--- config.mk ---
export PLATFORM = ihp-sg13g2
export DESIGN_NAME = fetch_ctl_flat
export DESIGN_NICKNAME = d
export VERILOG_FILES = /design/src/rtl/fetch_ctl_pkg.sv /design/src/rtl/fetch_ctl_if.sv /design/src/rtl/fetch_fifo.sv /design/src/rtl/fetch_ctl.sv /design/src/flat_wrapper.sv
export SDC_FILE = /design/constraint.sdc
export NUM_CORES = 1
export LEC_CHECK = 0
export ABC_CLOCK_PERIOD_IN_PS = 4550
export BUFFER_PORTS_ARGS = -buffer_cell sg13g2_buf_4
export CAP_MARGIN = 30
export CORE_ASPECT_RATIO = 0.6
export CORE_MARGIN = 20
export CORE_UTILIZATION = 35
export DETAILED_ROUTE_END_ITERATION = 8
export HOLD_SLACK_MARGIN = 0.06
export PLACE_DENSITY_LB_ADDON = 0.12
export SYNTH_ARGS = -nofsm -noshare
export SYNTH_HDL_FRONTEND = slang
export SYNTH_SLANG_ARGS = --single-unit
--- constraint.sdc ---
create_clock -name clk -period 4.55 [get_ports clk]
set_clock_uncertainty 0.1 [all_clocks]
set_input_delay 0.2275 -clock clk [delete_from_list [all_inputs] [get_ports clk]]
set_output_delay 0.2275 -clock clk [all_outputs]
set_load 0.02 [all_outputs]
--- src/rtl/fetch_ctl_pkg.sv ---
// Shared definitions for the instruction fetch controller.
//   NOP              : instruction presented while the buffer is empty
//   RESET_PC_DEFAULT : default first fetch address after reset
//   fetch_state_e    : fetch FSM state encoding
//   fetch_entry_t    : one instruction-buffer entry {pc, instr}
package fetch_ctl_pkg;

  localparam logic [31:0] NOP              = 32'h0000_0013;
  localparam logic [31:0] RESET_PC_DEFAULT = 32'h0000_0000;

  typedef enum logic [1:0] {
    StIdle,
    StReq,
    StWait,
    StKill
  } fetch_state_e;

  typedef struct packed {
    logic [31:0] pc;
    logic [31:0] instr;
  } fetch_entry_t;

endpackage

--- src/rtl/fetch_ctl_if.sv ---
// Fetch controller bus bundle: instruction-memory request/response, redirect
// from later stages, and the instruction stream to decode.
//   master : fetch controller side
//   slave  : memory / pipeline environment side
interface fetch_ctl_if;

  logic        imem_req_valid;
  logic        imem_req_ready;
  logic [31:0] imem_addr;
  logic        imem_rsp_valid;
  logic [31:0] imem_rsp_data;
  logic        redirect_valid;
  logic [31:0] redirect_pc;
  logic        stall;
  logic        instr_valid;
  logic [31:0] instruction;
  logic [31:0] instr_pc;

  modport master (
    output imem_req_valid, imem_addr, instr_valid, instruction, instr_pc,
    input  imem_req_ready, imem_rsp_valid, imem_rsp_data, redirect_valid, redirect_pc, stall
  );

  modport slave (
    input  imem_req_valid, imem_addr, instr_valid, instruction, instr_pc,
    output imem_req_ready, imem_rsp_valid, imem_rsp_data, redirect_valid, redirect_pc, stall
  );

endinterface

--- src/rtl/fetch_fifo.sv ---
// Synchronous instruction buffer with first-word-fall-through head.
//   clk, rst  : clock, asynchronous active-high reset
//   push      : write push_data (ignored when full)
//   pop       : drop head entry (ignored when empty)
//   flush     : empty the buffer; wins over push and pop
//   head      : oldest entry, valid when !empty
//   empty     : no entries held
//   count     : number of entries held
module fetch_fifo
  import fetch_ctl_pkg::*;
#(
  parameter int unsigned Depth = 2
) (
  input  logic                   clk,
  input  logic                   rst,
  input  logic                   push,
  input  fetch_entry_t           push_data,
  input  logic                   pop,
  input  logic                   flush,
  output fetch_entry_t           head,
  output logic                   empty,
  output logic [$clog2(Depth):0] count
);

  localparam int unsigned PtrW = $clog2(Depth);
  localparam int unsigned CntW = PtrW + 1;

  fetch_entry_t  mem_q [Depth];
  logic [PtrW-1:0] wr_ptr_q, rd_ptr_q;
  logic [CntW-1:0] count_q;
  logic            full, do_push, do_pop;

  assign empty   = (count_q == '0);
  assign full    = (count_q == CntW'(Depth));
  assign do_push = push & ~full & ~flush;
  assign do_pop  = pop & ~empty & ~flush;
  assign head    = mem_q[rd_ptr_q];
  assign count   = count_q;

  // Pointers wrap naturally since Depth is a power of two.
  always_ff @(posedge clk or posedge rst) begin
    if (rst) begin
      wr_ptr_q <= '0;
      rd_ptr_q <= '0;
      count_q  <= '0;
    end else if (flush) begin
      wr_ptr_q <= '0;
      rd_ptr_q <= '0;
      count_q  <= '0;
    end else begin
      if (do_push) wr_ptr_q <= wr_ptr_q + PtrW'(1);
      if (do_pop)  rd_ptr_q <= rd_ptr_q + PtrW'(1);
      unique case ({do_push, do_pop})
        2'b10:   count_q <= count_q + CntW'(1);
        2'b01:   count_q <= count_q - CntW'(1);
        default: count_q <= count_q;
      endcase
    end
  end

  // Storage needs no reset; only entries behind valid pointers are observed.
  always_ff @(posedge clk) begin
    if (do_push) mem_q[wr_ptr_q] <= push_data;
  end

  // Request gating upstream must never let a response land in a full buffer.
  push_when_full_a: assert property (@(posedge clk) disable iff (rst) !(push && full && !flush));

endmodule

--- src/rtl/fetch_ctl.sv ---
// Instruction fetch controller: issues one outstanding word fetch at a time,
// buffers responses for decode and handles redirects by flushing and killing
// any in-flight response.
//   clk, rst : clock, asynchronous active-high reset
//   bus      : fetch_ctl_if.master (imem request/response, redirect, stall,
//              instruction stream to decode)
module fetch_ctl
  import fetch_ctl_pkg::*;
#(
  parameter logic [31:0] RESET_PC  = RESET_PC_DEFAULT,
  parameter int unsigned BUF_DEPTH = 2
) (
  input  logic          clk,
  input  logic          rst,
  fetch_ctl_if.master   bus
);

  fetch_state_e state_q, state_d;
  logic [31:0]  pc_q, pc_d;
  logic [31:0]  req_pc_q, req_pc_d;

  logic                       req_valid, push, pop, flush;
  logic                       fifo_empty;
  logic [$clog2(BUF_DEPTH):0] fifo_count;
  fetch_entry_t               head, push_entry;
  logic [31:0]                redirect_target;

  assign redirect_target = {bus.redirect_pc[31:2], 2'b00};
  assign push_entry      = '{pc: req_pc_q, instr: bus.imem_rsp_data};

  always_ff @(posedge clk or posedge rst) begin
    if (rst) begin
      state_q  <= StIdle;
      pc_q     <= RESET_PC;
      req_pc_q <= 32'h0;
    end else begin
      state_q  <= state_d;
      pc_q     <= pc_d;
      req_pc_q <= req_pc_d;
    end
  end

  always_comb begin
    state_d   = state_q;
    pc_d      = pc_q;
    req_pc_d  = req_pc_q;
    req_valid = 1'b0;
    push      = 1'b0;
    // Any redirect flushes the buffer and retargets the PC, whatever the state.
    flush     = bus.redirect_valid;

    unique case (state_q)
      StIdle: state_d = StReq;
      StReq: begin
        req_valid = !bus.redirect_valid && (32'(fifo_count) < BUF_DEPTH);
        if (req_valid && bus.imem_req_ready) begin
          req_pc_d = pc_q;
          pc_d     = pc_q + 32'd4;
          state_d  = StWait;
        end
      end
      StWait: begin
        if (bus.imem_rsp_valid) begin
          push    = !bus.redirect_valid;
          state_d = StReq;
        end else if (bus.redirect_valid) begin
          // Response still in flight: it must be swallowed when it arrives.
          state_d = StKill;
        end
      end
      StKill: if (bus.imem_rsp_valid) state_d = StReq;
      default: state_d = StIdle;
    endcase

    if (bus.redirect_valid) pc_d = redirect_target;
  end

  assign pop = !fifo_empty && !bus.stall && !bus.redirect_valid;

  fetch_fifo #(
    .Depth(BUF_DEPTH)
  ) u_fifo (
    .clk       (clk),
    .rst       (rst),
    .push      (push),
    .push_data (push_entry),
    .pop       (pop),
    .flush     (flush),
    .head      (head),
    .empty     (fifo_empty),
    .count     (fifo_count)
  );

  assign bus.imem_req_valid = req_valid;
  assign bus.imem_addr      = pc_q;
  assign bus.instr_valid    = !fifo_empty;
  assign bus.instruction    = fifo_empty ? NOP : head.instr;
  assign bus.instr_pc       = fifo_empty ? 32'h0 : head.pc;

endmodule

--- src/flat_wrapper.sv ---
// flat-port wrapper written by rule: the top's interface ports become plain ports
module fetch_ctl_flat import fetch_ctl_pkg::*;
#(
  parameter logic [31:0] RESET_PC  = RESET_PC_DEFAULT,
  parameter int unsigned BUF_DEPTH = 2
)
  (clk, rst, bus_imem_req_valid, bus_imem_addr, bus_instr_valid, bus_instruction, bus_instr_pc, bus_imem_req_ready, bus_imem_rsp_valid, bus_imem_rsp_data, bus_redirect_valid, bus_redirect_pc, bus_stall);
  fetch_ctl_if bus_i ();
  input  logic clk;
  input  logic rst;
  output wire logic [$bits(bus_i.imem_req_valid)-1:0] bus_imem_req_valid;
  output wire logic [$bits(bus_i.imem_addr)-1:0] bus_imem_addr;
  output wire logic [$bits(bus_i.instr_valid)-1:0] bus_instr_valid;
  output wire logic [$bits(bus_i.instruction)-1:0] bus_instruction;
  output wire logic [$bits(bus_i.instr_pc)-1:0] bus_instr_pc;
  input wire logic [$bits(bus_i.imem_req_ready)-1:0] bus_imem_req_ready;
  input wire logic [$bits(bus_i.imem_rsp_valid)-1:0] bus_imem_rsp_valid;
  input wire logic [$bits(bus_i.imem_rsp_data)-1:0] bus_imem_rsp_data;
  input wire logic [$bits(bus_i.redirect_valid)-1:0] bus_redirect_valid;
  input wire logic [$bits(bus_i.redirect_pc)-1:0] bus_redirect_pc;
  input wire logic [$bits(bus_i.stall)-1:0] bus_stall;
  assign bus_imem_req_valid = bus_i.imem_req_valid;
  assign bus_imem_addr = bus_i.imem_addr;
  assign bus_instr_valid = bus_i.instr_valid;
  assign bus_instruction = bus_i.instruction;
  assign bus_instr_pc = bus_i.instr_pc;
  assign bus_i.imem_req_ready = bus_imem_req_ready;
  assign bus_i.imem_rsp_valid = bus_imem_rsp_valid;
  assign bus_i.imem_rsp_data = bus_imem_rsp_data;
  assign bus_i.redirect_valid = bus_redirect_valid;
  assign bus_i.redirect_pc = bus_redirect_pc;
  assign bus_i.stall = bus_stall;
  fetch_ctl #(.RESET_PC(RESET_PC), .BUF_DEPTH(BUF_DEPTH)) u_core (.clk(clk), .rst(rst), .bus(bus_i));
endmodule
==> results.toml, run 1 <==
[finish]
mostFrequentLayoutCell = "dfrbpq_1"
fin_cells = 1239
drive_above_1_share_pct = 17.27
fill_cells = 2522
antennaDiodeCount = 0
syn2layout_area_growth_pct = 38.38
layout.nets = 1309
final_cell_mix = "190 x dfrbpq_1, 161 x buf_4, 152 x mux2_1"
fin_area_um2 = 22770

[logic_synthesis]
ys_ff_latch = 190
syn_area_um2 = 16450
synth_cells = 843
synth.distinct_cells = 33
ys_warn_count = 1
seq_area_frac_synth_pct = 56.57
synth_area_per_cell_um2 = 19.52
ys.flop_type = "dfrbpq_1"

[global_route]
grt_max_degree = 17
grt_overflow_total = 0
grt_use_total_pct = 6.785
grt_pass1_wl_um = 52100
antenna_found_initial = 0
grt_pass1_vias = 7305

[detailed_routing]
drcViolationCount = 0
routed-wl-metal3_um = 15850
vias = 6733
wl_metal2_um = 18110
dr_wl_metal4_um = 135
wl_per_cell_um = 27.51
via_per_inst = 5.434
drt_iter0_markers = 221
drt_first_pass_iters = 4
ant_nets = 0
routed_wl_um = 34090

[power_and_ir_drop]
ir_worst_vdd_mv = 2.550
switching_share_pct = 16.81
intPower_mw = 4.413
clkPwrFrac_pct = 41.0
p_comb_share_pct = 7.3
switching_power_uw = 892.3
powerDensity_nw_per_um2 = 233.1
p_leak_nw = 1596
p_seq_share_pct = 51.7

[worst_setup_path]
critical_path.startpoint_type = "input pin"
arrival_ns = 2.24
critical-path-max-stage-delay_ns = 0.35
cp.required_ns = 4.62
worstPathMaxFanout = 8
slowest_stage = "dlygate4sd3_1"
critPathKind = "input pin to flop"
cpMostUsedCell = "buf_1"
cp-end-kind = "flop"
path_cells = "dlygate4sd3_1 -> buf_4 -> nand3b_1 -> nor3_1 -> buf_1 -> buf_1 -> buf_1 -> mux2_1"
ff2ff_path_depth = 7

[timing]
relSlewSlack_pct = 74.27
hold_slack_ns = 0.08818
setup_violations = 0
fin_crit_sh_pct = 47.68
hold_viol = 0
fin_crit_ns = 2.169
worst_slack_ns = 2.381
drv_fanout = 1
max_freq_ghz = 0.4609
worst_pin_slew_ns = 0.6451
final.setup.tns_ns = 0
maxSlewViolCount = 0
rsz0062_at_grt = "false"

[clock_network]
post-cts-setup-buffer-count = 0
worstSkewPairLatency_ns = 0.29
clock_sinks = 190
cts_buffers = 49
cts_root_buf = "buf_16"
cts_tree = "built"
clock_path_buffers = 3
path_clk_slew_ns = 0.02
cts_max_level = 5

[place]
place_hpwl_um = 26140
dp_cells = 1131
place.gp.congestion = 0.5081
dp_slack_ns = 2.169
dpl-instance-area_um2 = 19600
io_buffers = 161

[outcome]
violations = "fanout limit"
outcome = "complete, but fails checks"

[floorplanning]
rows = 43
die_w_um = 319.9
taps = 0
initial_core_util_pct = 36.23
die_area_um2 = 66520
io-pin-count = 168
core_um2 = 45410
die_h_um = 207.9

[hold_path]
hp-class = "input pin to asynchronous set/reset pin"

[job]
timing.max_cap.violations = 0
critical path: cells and delay by family:
family / cells / cell delay (ns)
buf+inv: 5 / 1.25
mux: 1 / 0.21
simple gates: 2 / 0.53
layout make-up:
class / instances / area [µm²] / share of cell area (%)
multi-input combinational: 554 / 6356 / 27.92
inverter: 21 / 114.3 / 0.5021
clock inverter: 2 / 10.89 / 0.04782
clock buffer: 49 / 2223 / 9.763
tie: 128 / 929.0 / 4.080
sequential: 190 / 9308 / 40.88
timing repair buffer: 295 / 3827 / 16.81
cell usage after synthesis (4+ instances only):
cell | number | area, µm²
nor2_1 | 25 | 181.4
mux2_1 | 152 | 2758
and2_1 | 5 | 45.36
nand2_1 | 105 | 762.0
nand4_1 | 18 | 196.0
inv_1 | 21 | 114.3
a21oi_1 | 63 | 571.5
buf_1 | 51 | 370.1
nand2b_1 | 68 | 616.9
o21ai_1 | 37 | 335.7
a22oi_1 | 15 | 162.7
dfrbpq_1 | 190 | 9308
nand3_1 | 20 | 181.4
nor2b_1 | 12 | 108.9
and3_1 | 4 | 50.80
nor3_1 | 6 | 54.43
buf_8 | 4 | 94.35
buf_2 | 20 | 181.4
cells by family (layout without fill, tap and decap cells):
kind of cell,Yosys count,count (layout),synth area share [%]
multiplexers,152,152,16.76
buffers and inverters,97,367,4.709
other,2,128,0.08823
AND/OR/NAND/NOR,281,281,14.84
AO/OA/AOI/OAI,117,117,6.669
XOR/XNOR,4,4,0.3529
flip-flops,190,190,56.57
power by group through the flow:
stage	sequential (mW)	combinational (mW)	clock, mW
after global routing	2.77	0.429	2.28
after detailed placement	2.76	0.357	0
after CTS	2.75	0.391	2.21
final	2.74	0.390	2.18
after global placement	2.76	0.354	0
after floorplan	2.72	0.252	0
what timing repair did:
action | in CTS | in global routing
hold endpoints to repair | 89 | 0
gates resized for setup | 0 | 0
hold buffers | 57 | 0
state kept, by name, summed over array words and instances, names as in the netlist:
| name | flops |
|---|---|
| u_core.state_q | 2 |
| u_core.req_pc_q | 30 |
| u_core.u_fifo.wr_ptr_q | 1 |
| u_core.u_fifo.count | 2 |
| u_core.u_fifo.mem_q | 124 |
| u_core.bus.imem_addr | 30 |
| u_core.u_fifo.rd_ptr_q | 1 |
per-stage QoR:
stage	power, mW	utilization (%)
global route	5.479	50.14
global placement	3.118	43.17
CTS	5.351	50.14
finish	5.306	50.14
detailed placement	3.122	43.17
floorplan	2.969	-
final timing paths:
path / startpoint / endpoint / slack [ns]
worst max-delay path: bus_imem_rsp_valid / u_core.u_fifo.mem_q[0][3] / 2.38
worst min-delay path: rst / u_core.bus.imem_addr[7] / 0.09
worst max register to register: u_core.state_q[0] / u_core.u_fifo.mem_q[0][3] / 2.45
worst min register to register: u_core.req_pc_q[9] / u_core.req_pc_q[9] / 0.21
max in group asynchronous: rst / u_core.req_pc_q[18] / 3.11
min in group clk: bus_redirect_pc[16] / u_core.bus.imem_addr[16] / 0.09
routing by layer:
| layer | vias to the layer above | GRT usage [%] | share of wire [%] |
|---|---|---|---|
| Metal4 | 0 | 0 | 0.40 |
| Metal1 | 3695 | - | - |
| Metal2 | 3006 | 15.92 | 53 |
| Metal3 | 32 | 11.68 | 46 |
| Metal5 | - | 0 | 0 |
No activity file was read; power rests on OpenSTA's default activity.
==> inputs of run 2 (changes only) <==
--- a/config.mk
+++ b/config.mk
@@ -5,7 +5,7 @@
 export SDC_FILE = /design/constraint.sdc
 export NUM_CORES = 1
 export LEC_CHECK = 0
-export ABC_CLOCK_PERIOD_IN_PS = 4550
+export ABC_CLOCK_PERIOD_IN_PS = 2100
 export BUFFER_PORTS_ARGS = -buffer_cell sg13g2_buf_4
 export CAP_MARGIN = 30
 export CORE_ASPECT_RATIO = 0.6
==> constraint.sdc (replaced) <==
create_clock -name clk -period 2.1 [get_ports clk]
set_clock_uncertainty 0.1 [all_clocks]
set_input_delay 0.105 -clock clk [delete_from_list [all_inputs] [get_ports clk]]
set_output_delay 0.105 -clock clk [all_outputs]
set_load 0.02 [all_outputs]
==> results.toml, run 2 (synthesis gave the netlist of run 1 again) <==
[global_route]
grt_pass1_vias = 7522
grt_pass1_wl_um = 53320
grt_overflow_total = 0
antenna_found_initial = 0
grt_use_total_pct = 6.955
grt_max_degree = 17

[worst_setup_path]
cp-end-kind = "flop"
rrSetupSlack_ns = 0.18
cp.required_ns = 2.17
ff2ff_path_depth = 7
worstPathMaxFanout = 8
critical_path.startpoint_type = "flop"
arrival_ns = 2.00
critPathKind = "flop to flop"

[clock_network]
clock_sinks = 190
cts_root_buf = "buf_16"
cts_buffers = 49
path_clk_slew_ns = 0.02
clock_path_buffers = 3
cts_tree = "built"
worstSkewPairLatency_ns = 0.29
cts_max_level = 5
post-cts-setup-buffer-count = 0

[timing]
setup_violations = 0
drv_fanout = 1
worst_pin_slew_ns = 0.4202
max_freq_ghz = 0.5203
final.setup.tns_ns = 0
relSlewSlack_pct = 83.24
fin_crit_sh_pct = 91.53
fin_crit_ns = 1.922
hold_viol = 0
worst_slack_ns = 0.1779
rsz0062_at_grt = "false"
maxSlewViolCount = 0

[power_and_ir_drop]
p_comb_share_pct = 7.5
powerDensity_nw_per_um2 = 497.5
switching_share_pct = 16.85
power_mw = 11.52
clkPwrFrac_pct = 40.9
intPower_mw = 9.576
p_leak_nw = 1578
ir_worst_vdd_mv = 10.38
switching_power_mw = 1.941
p_seq_share_pct = 51.6

[finish]
antennaDiodeCount = 0
layout.nets = 1339
syn2layout_area_growth_pct = 40.73
drive_above_1_share_pct = 18.12
top_register = "u_core.u_fifo.mem_q"
fin_area_um2 = 23150
final_cell_mix = "190 x dfrbpq_1, 163 x buf_4, 152 x mux2_1"
mostFrequentLayoutCell = "dfrbpq_1"
largest_reg_flops = 124

[floorplanning]
io-pin-count = 168
core_um2 = 45410
taps = 0
rows = 43
die_area_um2 = 66520
die_w_um = 319.9
initial_core_util_pct = 36.23
die_h_um = 207.9

[place]
dpl-instance-area_um2 = 19810
io_buffers = 161
place_hpwl_um = 26450
place.gp.congestion = 0.5021
dp_slack_ns = 0.3503

[outcome]
violations = "fanout limit"
outcome = "complete, but fails checks"

[detailed_routing]
routed_wl_um = 34810
drt_iter0_markers = 264
drt_first_pass_iters = 4
via_per_inst = 5.403
drcViolationCount = 0
ant_nets = 0
vias = 6857
wl_per_cell_um = 27.43

[hold_path]
hp-class = "input pin to asynchronous set/reset pin"

[job]
timing.max_cap.violations = 0
-- run 2: final cells by class --
cell class	instances	area, µm²
Sequential cell	190	9308
Inverter	21	114.3
Tie cell	128	929.0
Timing Repair Buffer	325	4213
Clock buffer	49	2223
Fill cell	2505	22250
Clock inverter	2	10.89
Multi-Input combinational cell	554	6356
-- run 2: timing repair --
action / 4_1_cts / 5_1_grt
endpoints found under the hold margin: 99 / 0
hold buffers: 68 / 0
gates resized for setup: 0 / 0
-- run 2: worst paths after layout --
check                                        from                       end
max in group asynchronous                     rst       u_core.req_pc_q[31]
min                                           rst   u_core.bus.imem_addr[7]
min reg2reg                    u_core.req_pc_q[9]        u_core.req_pc_q[9]
min in group clk               bus_imem_req_ready         u_core.state_q[0]
max                        u_core.u_fifo.count[1]  u_core.bus.imem_addr[27]
max reg2reg                u_core.u_fifo.count[1]  u_core.bus.imem_addr[27]
-- run 2: critical path: stages (launching register included) --
cell	delay, ns
dfrbpq_1	0.20
buf_1	0.14
nor4_2	0.39
and3_2	0.27
buf_1	0.18
a22oi_1	0.09
dlygate4sd3_1	0.40
nand2_1	0.03
-- run 2: stage by stage --
stage / cells / util (%) / hold WS, ns
5_1_grt: 1269 / 50.99 / 0.1180
6_report: 1269 / 50.99 / 0.1111
3_3_place_gp: 1150 / 43.63 / 0.1685
4_1_cts: 1269 / 50.99 / 0.1128
2_1_floorplan: 969 / - / 0.1044
3_5_place_dp: 1150 / 43.63 / 0.1719
-- run 2: routing by layer --
| metal | global-route usage (%) | vias to the layer above | wire length [µm] |
|---|---|---|---|
| Metal1 | - | 3754 | - |
| Metal2 | 15.92 | 3052 | 18060 |
| Metal3 | 12.24 | 51 | 16410 |
| Metal4 | 0.05277 | 0 | 330 |
| Metal5 | 0 | - | 0 |
-- run 2: power groups by stage --
| stage | clock (mW) | combinational [mW] | sequential, mW |
|---|---|---|---|
| global placement | 0 | 0.775 | 5.99 |
| global route | 4.92 | 0.953 | 6.01 |
| finish | 4.71 | 0.865 | 5.95 |
| floorplan | 0 | 0.546 | 5.89 |
| detailed placement | 0 | 0.782 | 6.00 |
| CTS | 4.77 | 0.868 | 5.96 |
